[src/rtl/rx_sched_pkg.sv]
// Shared TLP field positions, routing constants and FSM encoding for the RX packet scheduler.
package rx_sched_pkg;

    localparam int BAR_W    = 8;
    // Sideband bit positions, counted down from the MSB of the FIFO word.
    localparam int SOP_OFS  = 1;
    localparam int EOP_OFS  = 2;
    localparam int BAR_OFS  = 10;

    localparam int FMT_LSB  = 29;
    localparam int FMT_W    = 3;
    localparam int TYPE_LSB = 24;
    localparam int TYPE_W   = 5;

    localparam logic [4:0] TYPE_MEM = 5'b00000;
    localparam logic [4:0] TYPE_CPL = 5'b01010;

    typedef enum logic [1:0] {ST_IDLE, ST_PASS, ST_DROP} state_t;
    typedef enum logic [1:0] {DEST_CW, DEST_CR, DEST_RC, DEST_NONE} dest_t;

    function automatic dest_t classify(input logic [FMT_W-1:0] fmt, input logic [TYPE_W-1:0] typ);
        if (typ == TYPE_CPL) return DEST_RC;
        if (typ == TYPE_MEM && fmt[2:1] == 2'b00) return DEST_CR;
        if (typ == TYPE_MEM && fmt[2:1] == 2'b01) return DEST_CW;
        return DEST_NONE;
    endfunction

endpackage

[src/rtl/rx_np_credit.sv]
// Non-posted credit counter: one credit per outstanding host read, saturating at NP_CREDITS.
module rx_np_credit #(
    parameter int NP_CREDITS = 4
) (
    input  logic axi_clk,
    input  logic axi_rst,
    input  logic credit_take,
    input  logic credit_ret,
    output logic credit_avail,
    output logic credit_err
);

    localparam int CW = $clog2(NP_CREDITS + 1);
    localparam logic [CW-1:0] FULL = CW'(NP_CREDITS);
    localparam logic [CW-1:0] ONE  = CW'(1);

    logic [CW-1:0] cnt_q, cnt_d;
    logic          err_q, err_d;

    always_comb begin
        cnt_d = cnt_q;
        err_d = err_q;
        if (credit_take && !credit_ret) begin
            cnt_d = cnt_q - ONE;
        end else if (credit_ret && !credit_take) begin
            if (cnt_q == FULL) err_d = 1'b1;
            else               cnt_d = cnt_q + ONE;
        end
    end

    always_ff @(posedge axi_clk or negedge axi_rst) begin
        if (!axi_rst) begin
            cnt_q <= FULL;
            err_q <= 1'b0;
        end else begin
            cnt_q <= cnt_d;
            err_q <= err_d;
        end
    end

    assign credit_avail = (cnt_q != '0);
    assign credit_err   = err_q;

endmodule

[src/rtl/rx_pkt_scheduler.sv]
// RX packet scheduler: steers TLPs from a show-ahead FIFO to the cw / cr / rc streams,
// dropping unroutable or headless packets.
//
// state | meaning
// IDLE  | wait for a complete packet at the head and an empty output register
// PASS  | forward beats of the current packet to dest_q
// DROP  | discard beats up to and including the next eop
module rx_pkt_scheduler
    import rx_sched_pkg::*;
#(
    parameter int DATA_WIDTH = 128,
    parameter int BE_WIDTH   = DATA_WIDTH / 8,
    parameter int USER_WIDTH = 22,
    parameter int NP_CREDITS = 4,
    parameter int FIFO_W     = DATA_WIDTH + BE_WIDTH + 10
) (
    input  logic                  axi_clk,
    input  logic                  axi_rst,
    input  logic [FIFO_W-1:0]     fifo_q,
    input  logic                  fifo_empty,
    output logic                  fifo_rdreq,
    input  logic                  pkt_rdy,
    output logic                  pkt_pop,
    output logic [DATA_WIDTH-1:0] m_tdata,
    output logic [BE_WIDTH-1:0]   m_tstrb,
    output logic                  m_tlast,
    output logic [USER_WIDTH-1:0] m_tuser,
    output logic                  cw_tvalid,
    output logic                  cr_tvalid,
    output logic                  rc_tvalid,
    input  logic                  cw_tready,
    input  logic                  cr_tready,
    input  logic                  rc_tready,
    input  logic                  cr_credit_ret,
    output logic [15:0]           drop_cnt,
    output logic                  credit_err
);

    logic                  head_sop, head_eop;
    logic [BAR_W-1:0]      head_bar;
    logic [BE_WIDTH-1:0]   head_be;
    logic [DATA_WIDTH-1:0] head_data;
    dest_t                 head_dest;

    assign head_sop  = fifo_q[FIFO_W-SOP_OFS];
    assign head_eop  = fifo_q[FIFO_W-EOP_OFS];
    assign head_bar  = fifo_q[FIFO_W-BAR_OFS +: BAR_W];
    assign head_be   = fifo_q[DATA_WIDTH +: BE_WIDTH];
    assign head_data = fifo_q[DATA_WIDTH-1:0];
    assign head_dest = classify(head_data[FMT_LSB +: FMT_W], head_data[TYPE_LSB +: TYPE_W]);

    state_t                state_q, state_d;
    dest_t                 dest_q, dest_d;
    logic                  out_valid_q, out_valid_d;
    logic [DATA_WIDTH-1:0] out_data_q, out_data_d;
    logic [BE_WIDTH-1:0]   out_strb_q, out_strb_d;
    logic                  out_last_q, out_last_d;
    logic [BAR_W-1:0]      out_bar_q, out_bar_d;
    logic [15:0]           drop_cnt_q, drop_cnt_d;
    logic                  sel_ready, credit_take, credit_avail;

    always_comb begin
        sel_ready = 1'b0;
        case (dest_q)
            DEST_CW: sel_ready = cw_tready;
            DEST_CR: sel_ready = cr_tready;
            DEST_RC: sel_ready = rc_tready;
            default: sel_ready = 1'b0;
        endcase
    end

    always_comb begin
        state_d     = state_q;
        dest_d      = dest_q;
        out_valid_d = out_valid_q;
        out_data_d  = out_data_q;
        out_strb_d  = out_strb_q;
        out_last_d  = out_last_q;
        out_bar_d   = out_bar_q;
        drop_cnt_d  = drop_cnt_q;
        fifo_rdreq  = 1'b0;
        credit_take = 1'b0;

        if (out_valid_q && sel_ready) out_valid_d = 1'b0;

        case (state_q)
            ST_IDLE: begin
                // Waiting on out_valid_q keeps the previous packet's last beat from being overtaken.
                if (pkt_rdy && !fifo_empty && !out_valid_q) begin
                    if (!head_sop || head_dest == DEST_NONE) begin
                        state_d = ST_DROP;
                    end else if (head_dest != DEST_CR || credit_avail) begin
                        state_d     = ST_PASS;
                        dest_d      = head_dest;
                        credit_take = (head_dest == DEST_CR);
                    end
                end
            end
            ST_PASS: begin
                fifo_rdreq = !fifo_empty && (!out_valid_q || sel_ready);
                if (fifo_rdreq) begin
                    out_valid_d = 1'b1;
                    out_data_d  = head_data;
                    out_strb_d  = head_be;
                    out_last_d  = head_eop;
                    out_bar_d   = head_bar;
                    if (head_eop) state_d = ST_IDLE;
                end
            end
            ST_DROP: begin
                fifo_rdreq = !fifo_empty;
                if (fifo_rdreq && head_eop) begin
                    state_d = ST_IDLE;
                    if (drop_cnt_q != 16'hFFFF) drop_cnt_d = drop_cnt_q + 16'd1;
                end
            end
            default: state_d = ST_IDLE;
        endcase
    end

    always_ff @(posedge axi_clk or negedge axi_rst) begin
        if (!axi_rst) begin
            state_q     <= ST_IDLE;
            dest_q      <= DEST_CW;
            out_valid_q <= 1'b0;
            out_data_q  <= '0;
            out_strb_q  <= '0;
            out_last_q  <= 1'b0;
            out_bar_q   <= '0;
            drop_cnt_q  <= '0;
        end else begin
            state_q     <= state_d;
            dest_q      <= dest_d;
            out_valid_q <= out_valid_d;
            out_data_q  <= out_data_d;
            out_strb_q  <= out_strb_d;
            out_last_q  <= out_last_d;
            out_bar_q   <= out_bar_d;
            drop_cnt_q  <= drop_cnt_d;
        end
    end

    rx_np_credit #(.NP_CREDITS(NP_CREDITS)) u_np_credit (
        .axi_clk      (axi_clk),
        .axi_rst      (axi_rst),
        .credit_take  (credit_take),
        .credit_ret   (cr_credit_ret),
        .credit_avail (credit_avail),
        .credit_err   (credit_err)
    );

    assign pkt_pop   = fifo_rdreq && head_eop;
    assign m_tdata   = out_data_q;
    assign m_tstrb   = out_strb_q;
    assign m_tlast   = out_last_q;
    assign m_tuser   = {{(USER_WIDTH-BAR_W){1'b0}}, out_bar_q};
    assign cw_tvalid = out_valid_q && (dest_q == DEST_CW);
    assign cr_tvalid = out_valid_q && (dest_q == DEST_CR);
    assign rc_tvalid = out_valid_q && (dest_q == DEST_RC);
    assign drop_cnt  = drop_cnt_q;

endmodule

[config.mk]
export PLATFORM = ihp-sg13g2
export DESIGN_NAME = rx_pkt_scheduler
export DESIGN_NICKNAME = d
export VERILOG_FILES = /design/src/rtl/rx_sched_pkg.sv /design/src/rtl/rx_np_credit.sv /design/src/rtl/rx_pkt_scheduler.sv
export SDC_FILE = /design/constraint.sdc
export NUM_CORES = 1
export LEC_CHECK = 0
export BUFFER_PORTS_ARGS = -buffer_cell sg13g2_buf_4
export CORE_MARGIN = 20
export CORE_UTILIZATION = 45
export CTS_BUF_LIST = sg13g2_buf_8
export CTS_CLUSTER_DIAMETER = 40
export DETAILED_ROUTE_END_ITERATION = 6
export GPL_TIMING_DRIVEN = 1
export MAX_ROUTING_LAYER = Metal4
export PLACE_DENSITY_LB_ADDON = 0.25
export SYNTH_ARGS = -nofsm -noshare
export SYNTH_HDL_FRONTEND = slang
export SYNTH_SLANG_ARGS = --single-unit
[constraint.sdc]
create_clock -name axi_clk -period 1.5 [get_ports axi_clk]
set_input_delay 0.3 -clock axi_clk [delete_from_list [all_inputs] [get_ports axi_clk]]
set_output_delay 0.3 -clock axi_clk [all_outputs]
set_load 0.03 [all_outputs]
==> results of run 1 <==
==> flip-flops by register name, indices dropped and copies added, names as in the netlist <==
signal                  count
drop_cnt                   16
dest_q                      2
m_tstrb                    16
out_bar_q                   8
state_q                     2
u_np_credit.cnt_q           3
m_tlast                     1
out_valid_q                 1
m_tdata                   128
u_np_credit.credit_err      1
==> worst reg2reg max path, stage by stage (launching register included) <==
cell      delay [ns]
dfrbpq_2        0.19
buf_1           0.08
nor2_1          0.06
a221oi_1        0.09
buf_2           0.11
nor3_2          0.10
buf_1           0.09
and2_2          0.12
buf_8           0.09
buf_8           0.09
buf_4           0.12
mux2_1          0.16
==> cell usage after synthesis <==
library cell	count	area, um^2
tielo	1	7.26
and2_1	4	36.3
nor3_1	8	72.6
nor2b_2	1	12.7
a22oi_1	2	21.7
nand3b_1	2	25.4
buf_1	17	123
and3_1	1	12.7
xnor2_1	8	116
or2_1	2	18.1
dfrbpq_1	178	8720
and4_2	1	16.3
a21oi_1	8	72.6
nor2b_1	2	18.1
nand3_1	8	72.6
nor2_1	13	94.3
inv_1	10	54.4
xor2_1	4	58.1
nand4_1	4	43.5
nor4_1	4	43.5
nor3_2	1	16.3
nand2_1	15	109
a221oi_1	1	14.5
mux2_1	157	2850
nand2b_1	2	18.1
o21ai_1	3	27.2
a21o_1	3	38.1
buf_2	10	90.7
buf_8	1	23.6
buf_4	6	87.1
==> power by group through the flow <==
stage               clock (W)  sequential, W  combinational, W
floorplan                   0        0.00733          0.000284
global placement            0        0.00709           0.00127
detailed placement          0        0.00711           0.00130
CTS                   0.00384        0.00705           0.00131
global route          0.00406        0.00707           0.00138
finish                0.00379        0.00705           0.00130
==> layer usage <==
| layer | wire, um | track usage, % | vias to the layer above |
|---|---|---|---|
| Metal1 | - | - | 2697 |
| Metal2 | 18500 | 25.9 | 2487 |
| Metal3 | 13900 | 15.0 | 52 |
| Metal4 | 399 | 0 | 0 |
| Metal5 | 0 | - | - |
==> what timing repair did <==
item / 4_1_cts / 5_1_grt
hold buffers: 0 / 0
endpoints found under the setup margin: 2 / 21
pin swaps: 3 / 0
setup buffers: 5 / 2
gates resized for setup: 7 / 6
==> through the flow <==
step	cells	setup WS (ns)	area (um^2)	total power (W)
6_report	933	-0.0246	19800	0.0121
5_1_grt	933	-0.122	19800	0.0125
4_1_cts	931	-0.00202	19800	0.0122
3_5_place_dp	864	-0.0383	18500	0.00840
3_3_place_gp	862	-0.0257	18500	0.00836
2_1_floorplan	490	0.0991	13000	0.00761
==> layout make-up <==
cell class / count / share of cell area, %
flip-flops and latches: 178 / 44.0
repair buffers: 414 / 29.6
multi-input cells: 254 / 19.3
clock buffers: 49 / 5.83
tie cells: 14 / 0.513
clock inverters: 14 / 0.385
inverters: 10 / 0.284
==> worst paths after layout <==
check / start / to / slack [ns] / depth (start not counted)
min: fifo_q[143] / m_tstrb[15] / 0.19 / 2
max in group asynchronous: axi_rst / out_bar_q[6] / 0.70 / 4
min reg2reg: u_np_credit.credit_err / u_np_credit.credit_err / 0.29 / 1
max reg2reg: dest_q[0] / m_tdata[112] / 0.09 / 11
max: dest_q[0] / fifo_rdreq / -0.02 / 7
min in group asynchronous: axi_rst / m_tdata[124] / 0.23 / 1
==> cells by family (layout without fill, tap and decap cells) <==
group,Yosys count,in the layout
AND/OR/NAND/NOR,68,68
flip-flops,178,178
multiplexers,157,157
buffers and inverters,44,487
AO/OA/AOI/OAI,17,17
XOR/XNOR,12,12
other,1,14
==> impl_metrics.py, run 1 <==
metrics = {
    "run_status": {
        "status": "finished with violations",
        "violations": "fanout limit, setup timing",
    },
    "timing": {
        "clock.fmax_ghz": 0.656,
        "slew_headroom_pct": 89.4,
        "tightest_slew_ns": 0.267,
        "tns_ns": -0.0486,
        "hold_viol_final": 0,
        "min_period_ns": 1.52,
        "holdWs_ns": 0.186,
        "finalSetupViolations": 2,
        "fin_crit_sh_pct": 102,
        "finClkSkew_ns": 0.00567,
        "fin_ws_ns": -0.0246,
        "drv_slew": 0,
        "drv_fanout": 1,
        "rsz0062_at_grt": "true",
    },
    "critical_path": {
        "start_kind": "flop",
        "crit_path_end_kind": "primary output",
        "cpMaxStageDelayCell": "dfrbpq_2",
        "crit_required_ns": 1.20,
        "cp_common_cell": "nor2_2",
        "crit_fanout": 3,
        "crit_family": "buffers and inverters",
        "arrival_ns": 1.22,
        "crit_buf_inv": 2,
        "max_stage_delay_ns": 0.19,
        "path_cells": "mux2_1 > a221oi_1 > buf_2 > nor3_2 > nor2_2 > nor2_2 > buf_4",
        "crit_type": "reg -> out",
    },
    "die": {
        "start_util_pct": 46.0,
        "design.die.area_um2": 43800,
        "num_tap_cells": 0,
        "dieWidth_um": 209,
        "die-height_um": 209,
        "core_area_um2": 28100,
        "io_pins": 351,
        "rows": 44,
    },
    "route": {
        "drc": 0,
        "vias": 5236,
        "ant_nets": 0,
        "firstDrtPassIters": 4,
        "first_iter_violations": 268,
        "vias_per_cell": 5.61,
        "drt-total-wl_mm": 32.8,
        "wl_per_cell_um": 35.1,
    },
    "pwr": {
        "combPwrFrac_pct": 10.7,
        "switching_share_pct": 17.7,
        "pwr-share-clk_pct": 31.2,
        "p_int_w": 0.00999,
        "pwr_density_cell_nw_per_um2": 613,
        "p_leak_nw": 730,
        "seqPwrFrac_pct": 58.0,
        "irDropWorstVdd_uv": 9690,
        "netSwitchingPower_w": 0.00215,
    },
    "yosys": {
        "synth_compound_area_share_pct": 1.35,
        "synth-seq-area-share_pct": 67.5,
        "syn_inst": 477,
        "synth_xor_area_share_pct": 1.35,
        "syn_area_um2": 12900,
        "synthDistinctLibCells": 30,
        "synthSimpleGateAreaFrac_pct": 4.72,
        "ys_ff_latch": 178,
        "synth_comb_area_leader": "multiplexers",
        "synth_warnings": 1,
        "synthMuxAreaShare_pct": 22.1,
        "synth_area_per_cell_um2": 27.1,
    },
    "final_layout": {
        "layout.cells.most_common": "buf_4",
        "drive_above_1_share_pct": 46.6,
        "mostFrequentLayoutCells": "buf_4, dfrbpq_1, mux2_1",
        "multi_input_area_um2": 3830,
        "num-fill-cells": 1143,
        "utilization_pct": 70.5,
        "fin_nets": 1083,
        "antenna_cells": 0,
        "syn_to_final_growth_pct": 53.4,
        "ff_latch_area_um2": 8720,
    },
    "place": {
        "portBuffers": 336,
        "place_congestion": 0.767,
        "dp_hpwl_mm": 27.3,
    },
    "clock_tree": {
        "numCtsBuffers": 49,
        "clk_latency_ns": 0.30,
        "clockRootBuffer": "buf_8",
        "cts_max_path_buffers": 3,
        "cts.sinks": 178,
        "path_clk_slew_ns": 0.03,
        "cts_tree": "done",
        "h-tree-depth": 5,
    },
    "grt": {
        "grt_pass1_wl_mm": 48.0,
        "grt_use_total_pct": 13.7,
        "antenna_found_initial": 0,
        "grt_max_degree": 17,
        "grt_pass1_vias": 5888,
        "grt_remaining_overflow": 0,
    },
    "run": {
        "maxCapViolCount": 0,
    },
    "min_path": {
        "hp-class": "in -> reg",
    },
}
Note: power is estimated with default switching activity, not from simulation.
==> inputs of run 2 (changes only) <==
--- a/config.mk
+++ b/config.mk
@@ -8,7 +8,7 @@
 export BUFFER_PORTS_ARGS = -buffer_cell sg13g2_buf_4
 export CORE_MARGIN = 20
 export CORE_UTILIZATION = 45
-export CTS_BUF_LIST = sg13g2_buf_8
+export CTS_BUF_LIST = sg13g2_buf_16
 export CTS_CLUSTER_DIAMETER = 40
 export DETAILED_ROUTE_END_ITERATION = 6
 export GPL_TIMING_DRIVEN = 1
==> run 2 against run 1 <==
  * Register-to-register slack barely moved
  * Global-route usage grew 0.79 points
  * Fmax is 3.3% higher
  * Sequential share of layout area shrank 2.2 points
  * Routed wire length up 5.9%
  * Largest power group unchanged
  * Count of clock-buffer cells in the layout unchanged
  * The flow finishes with violations (fanout limit)
  * Critical path type unchanged
  * Die area is the same
  * First-iteration DRC count down 14%
  * Clock skew is 0.0029 ns higher
  * Sequential power about the same
  * Cell area is 5.3% higher
==> impl_metrics.py, run 2 (synthesis results as in run 1) <==
metrics = {
    "run_status": {
        "status": "finished with violations",
        "violations": "fanout limit",
    },
    "route": {
        "vias_per_cell": 5.77,
        "ant_nets": 0,
        "firstDrtPassIters": 4,
        "drt-total-wl_mm": 34.7,
        "vias": 5382,
        "drc": 0,
        "wl_per_cell_um": 37.2,
        "first_iter_violations": 231,
    },
    "pwr": {
        "p_leak_nw": 703,
        "irDropWorstVdd_uv": 10600,
        "pwr_density_cell_nw_per_um2": 716,
    },
    "clock_tree": {
        "path_clk_slew_ns": 0.02,
        "h-tree-depth": 5,
        "cts_hold_buf": 0,
        "cts_max_path_buffers": 3,
        "numCtsBuffers": 49,
        "cts_tree": "done",
        "cts.sinks": 178,
        "clockRootBuffer": "buf_16",
        "clk_latency_ns": 0.29,
    },
    "timing": {
        "holdWs_ns": 0.202,
        "drv_fanout": 1,
        "fin_crit_sh_pct": 98.4,
        "finClkSkew_ns": 0.00857,
        "rsz0062_at_grt": "true",
        "clock.fmax_ghz": 0.678,
        "tightest_slew_ns": 0.271,
        "min_period_ns": 1.48,
        "drv_slew": 0,
        "slew_headroom_pct": 89.2,
        "fin_ws_ns": 0.0241,
        "hold_viol_final": 0,
        "finalSetupViolations": 0,
    },
    "grt": {
        "grt_max_degree": 17,
        "grt_remaining_overflow": 0,
        "grt_pass1_vias": 5935,
        "grt_pass1_wl_mm": 50.6,
        "antenna_found_initial": 0,
        "grt_use_total_pct": 14.5,
    },
    "die": {
        "die-height_um": 209,
        "num_tap_cells": 0,
        "rows": 44,
        "io_pins": 351,
        "core_area_um2": 28100,
        "dieWidth_um": 209,
        "design.die.area_um2": 43800,
        "start_util_pct": 46.0,
    },
    "critical_path": {
        "arrival_ns": 1.18,
        "crit_fanout": 3,
        "start_kind": "flop",
        "crit_required_ns": 1.20,
        "crit_type": "reg -> out",
        "crit_path_end_kind": "primary output",
    },
    "run": {
        "maxCapViolCount": 0,
    },
    "place": {
        "dp_hpwl_mm": 27.3,
        "post-place-ws_ns": -0.0383,
        "portBuffers": 336,
        "place_congestion": 0.767,
    },
    "final_layout": {
        "mostFrequentLayoutCells": "buf_4, dfrbpq_1, mux2_1",
        "largest_register_ffs": 128,
        "layout.cells.most_common": "buf_4",
        "syn_to_final_growth_pct": 61.6,
        "antenna_cells": 0,
        "drive_above_1_share_pct": 46.6,
        "fin_nets": 1082,
    },
    "min_path": {
        "hp-class": "in -> reg",
    },
}
run 2: cell types whose count changed in the layout (fill, tap and decap cells not counted), sizes merged:
cell / previous run / this run
buf: 463 / 462
run 2: metrics by stage:
stage	total power [W]	instance area (um^2)	setup TNS, ns	std cells	utilization (%)
after global routing	0.0153	20900	-0.144	932	74.3
final	0.0149	20900	0	932	74.3
after global placement	0.00836	18500	-0.463	862	65.7
after floorplan	0.00761	13000	0	490	-
after CTS	0.0150	20800	0	931	74.1
after detailed placement	0.00840	18500	-0.421	864	65.7
run 2: cell type report:
| cell class | instances | area, um^2 |
|---|---|---|
| multi-input cells | 254 | 3830 |
| tie cells | 14 | 102 |
| inverters | 10 | 56.2 |
| clock buffers | 49 | 2220 |
| clock inverters | 14 | 76.2 |
| flip-flops and latches | 178 | 8720 |
| repair buffers | 413 | 5860 |
| fillers | 1037 | 7240 |
run 2: metal layers:
| metal | routed length, um | share of wire (%) | track usage (%) | up-vias |
|---|---|---|---|---|
| Metal1 | - | - | - | 2705 |
| Metal2 | 19600 | 57 | 27.7 | 2615 |
| Metal3 | 14400 | 42 | 15.5 | 62 |
| Metal4 | 644 | 1.9 | 0.111 | 0 |
| Metal5 | 0 | 0 | - | - |
run 2: worst paths after layout:
check	from	to	slack (ns)	cells after the start
setup / recovery	dest_q[0]	pkt_pop	0.02	7
hold / removal	fifo_q[18]	m_tdata[18]	0.20	2
setup reg to reg	dest_q[0]	m_tdata[111]	0.09	11
hold reg to reg	u_np_credit.credit_err	u_np_credit.credit_err	0.29	1
max in group asynchronous	axi_rst	m_tdata[1]	0.67	4
min in group asynchronous	axi_rst	m_tdata[124]	0.25	1
run 2: worst max-delay path, cell delays in order (launching register included):
cell      delay [ns]
dfrbpq_2        0.19
mux2_1          0.16
a221oi_1        0.14
buf_2           0.12
nor3_2          0.05
nor2_2          0.09
nor2_2          0.05
buf_4           0.09
run 2: power breakdown:
| part | internal (W) | switching [W] |
|---|---|---|
| Combinational | 0.000685 | 0.000628 |
| Clock | 0.00476 | 0.00181 |
| Sequential | 0.00690 | 0.000169 |
run 2: what timing repair did:
item                                    4_1_cts  5_1_grt
pin swaps                                     2        1
setup buffers                                 5        1
cloned                                        0        0
endpoints found under the setup margin        2        2
gates resized for setup                       4        8
==> inputs of run 3 (changes only) <==
--- a/config.mk
+++ b/config.mk
@@ -17,3 +17,4 @@
 export SYNTH_ARGS = -nofsm -noshare
 export SYNTH_HDL_FRONTEND = slang
 export SYNTH_SLANG_ARGS = --single-unit
+export TNS_END_PERCENT = 100
==> constraint.sdc (replaced) <==
create_clock -name axi_clk -period 1.8 [get_ports axi_clk]
set_input_delay 0.36 -clock axi_clk [delete_from_list [all_inputs] [get_ports axi_clk]]
set_output_delay 0.36 -clock axi_clk [all_outputs]
set_load 0.03 [all_outputs]
==> run 3 against run 2 <==
  * The flow still finishes with violations (fanout limit)
  * Clock power decreased by 17%
  * Non-clock buffer count decreased by 7
  * Hold slack improved by 0.062 ns
  * First-iteration DRC count decreased by 8.2%
  * Largest cell class unchanged
  * Final cell count decreased by 0.75%
  * Worst setup slack improved by 0.075 ns
  * Register-to-register slack improved by 0.09 ns
  * Highest routed layer unchanged
  * Core utilization decreased by 1.3 points
  * Routed wire length decreased by 2.9%
  * Flip-flop and latch count unchanged
  * Critical path depth decreased by 1
==> impl_metrics.py, run 3 (synthesis results as in run 1) <==
metrics = {
    "run_status": {
        "status": "finished with violations",
        "violations": "fanout limit",
    },
    "final_layout": {
        "design_area_um2": 20500,
        "fin_nets": 1075,
        "largest_register_ffs": 128,
        "antenna_cells": 0,
        "utilization_pct": 72.9,
        "mostFrequentLayoutCells": "buf_4, dfrbpq_1, mux2_1",
        "drive_above_1_share_pct": 43.9,
        "syn_to_final_growth_pct": 58.7,
        "layout.cells.most_common": "buf_4",
    },
    "timing": {
        "clock.fmax_ghz": 0.588,
        "min_period_ns": 1.70,
        "holdWs_ns": 0.265,
        "finClkSkew_ns": 0.00442,
        "fin_crit_sh_pct": 94.5,
        "drv_fanout": 1,
        "finalSetupViolations": 0,
        "hold_viol_final": 0,
        "fin_ws_ns": 0.0992,
        "rsz0062_at_grt": "false",
        "drv_slew": 0,
        "tns_ns": 0,
        "slew_headroom_pct": 87.2,
        "tightest_slew_ns": 0.322,
    },
    "grt": {
        "antenna_found_initial": 0,
        "grt_remaining_overflow": 0,
        "grt_max_degree": 17,
        "grt_use_total_pct": 14.1,
        "grt_pass1_wl_mm": 48.9,
        "grt_pass1_vias": 5836,
    },
    "place": {
        "place_area_um2": 18200,
        "place_congestion": 0.775,
        "dp_hpwl_mm": 27.5,
        "post-place-ws_ns": 0.0611,
        "portBuffers": 336,
    },
    "route": {
        "ant_nets": 0,
        "vias": 5299,
        "dr_wl_metal4_um": 623,
        "route.metal3.wl_mm": 14.2,
        "vias_per_cell": 5.73,
        "drc": 0,
        "first_iter_violations": 212,
        "wl_per_cell_um": 36.4,
        "wl_metal2_mm": 18.9,
        "drt-total-wl_mm": 33.7,
        "firstDrtPassIters": 4,
    },
    "critical_path": {
        "arrival_ns": 1.34,
        "worstReg2RegStart": "dest_q[0]",
        "start_kind": "flop",
        "crit_type": "reg -> out",
        "crit_path_end_kind": "primary output",
        "startpoint": "dest_q[0]",
        "crit_required_ns": 1.44,
        "crit_fanout": 6,
    },
    "min_path": {
        "min-delay-start": "fifo_q[53]",
        "hp-class": "in -> reg",
    },
    "clock_tree": {
        "cts_max_path_buffers": 3,
        "path_clk_slew_ns": 0.02,
        "clk_latency_ns": 0.29,
        "cts.sinks": 178,
        "numCtsBuffers": 49,
        "cts_tree": "done",
        "h-tree-depth": 5,
        "cts_resized": 0,
        "clockRootBuffer": "buf_16",
    },
    "pwr": {
        "pwr_density_cell_nw_per_um2": 605,
        "irDropWorstVdd_uv": 11000,
        "p_leak_nw": 710,
    },
    "die": {
        "start_util_pct": 46.0,
        "core_area_um2": 28100,
        "num_tap_cells": 0,
        "design.die.area_um2": 43800,
        "dieWidth_um": 209,
        "rows": 44,
        "io_pins": 351,
        "die-height_um": 209,
    },
    "run": {
        "maxCapViolCount": 0,
    },
}
## run 3: timing repair
action                                  4_1_cts  5_1_grt
endpoints found under the setup margin        0        2
hold buffers                                  0        0
setup buffers                                 0        1
## run 3: final cells by class
class	count	area [um^2]
tie	14	102
multi-input combinational	254	3810
clock buffer	49	2220
timing repair buffer	406	5510
sequential	178	8720
fill	1074	7610
clock inverter	14	76.2
inverter	10	54.4
## run 3: metrics by stage
step,power [W],std cells
after global placement,0.00696,861
after CTS,0.0124,924
after floorplan,0.00634,490
after detailed placement,0.00699,861
after global routing,0.0127,925
final,0.0124,925
## run 3: path summary, 6_finish.rpt
kind	to	cells after the start	slack, ns
min	m_tdata[53]	2	0.26
max	pkt_pop	6	0.1
min reg2reg	u_np_credit.credit_err	1	0.29
max reg2reg	m_tdata[75]	8	0.18
min in group asynchronous	m_tdata[60]	2	0.40
max in group asynchronous	m_tdata[46]	3	0.96
## run 3: routing by layer
metal	vias up	part of all wire (%)	GRT usage [%]
Metal1	2676	-	-
Metal2	2546	56	26.6
Metal3	77	42	15.1
Metal4	0	1.8	0.181
Metal5	-	0	-
## run 3: power by group
group	internal [W]	switching, W
Clock	0.00396	0.00148
Combinational	0.000556	0.000502
Sequential	0.00575	0.000149
## run 3: critical path, stage by stage (launching register included)
cell      delay, ns
dfrbpq_1       0.25
mux2_1         0.19
a221oi_1       0.23
nor3_1         0.11
nor2_1         0.11
nor2_1         0.06
buf_4          0.10
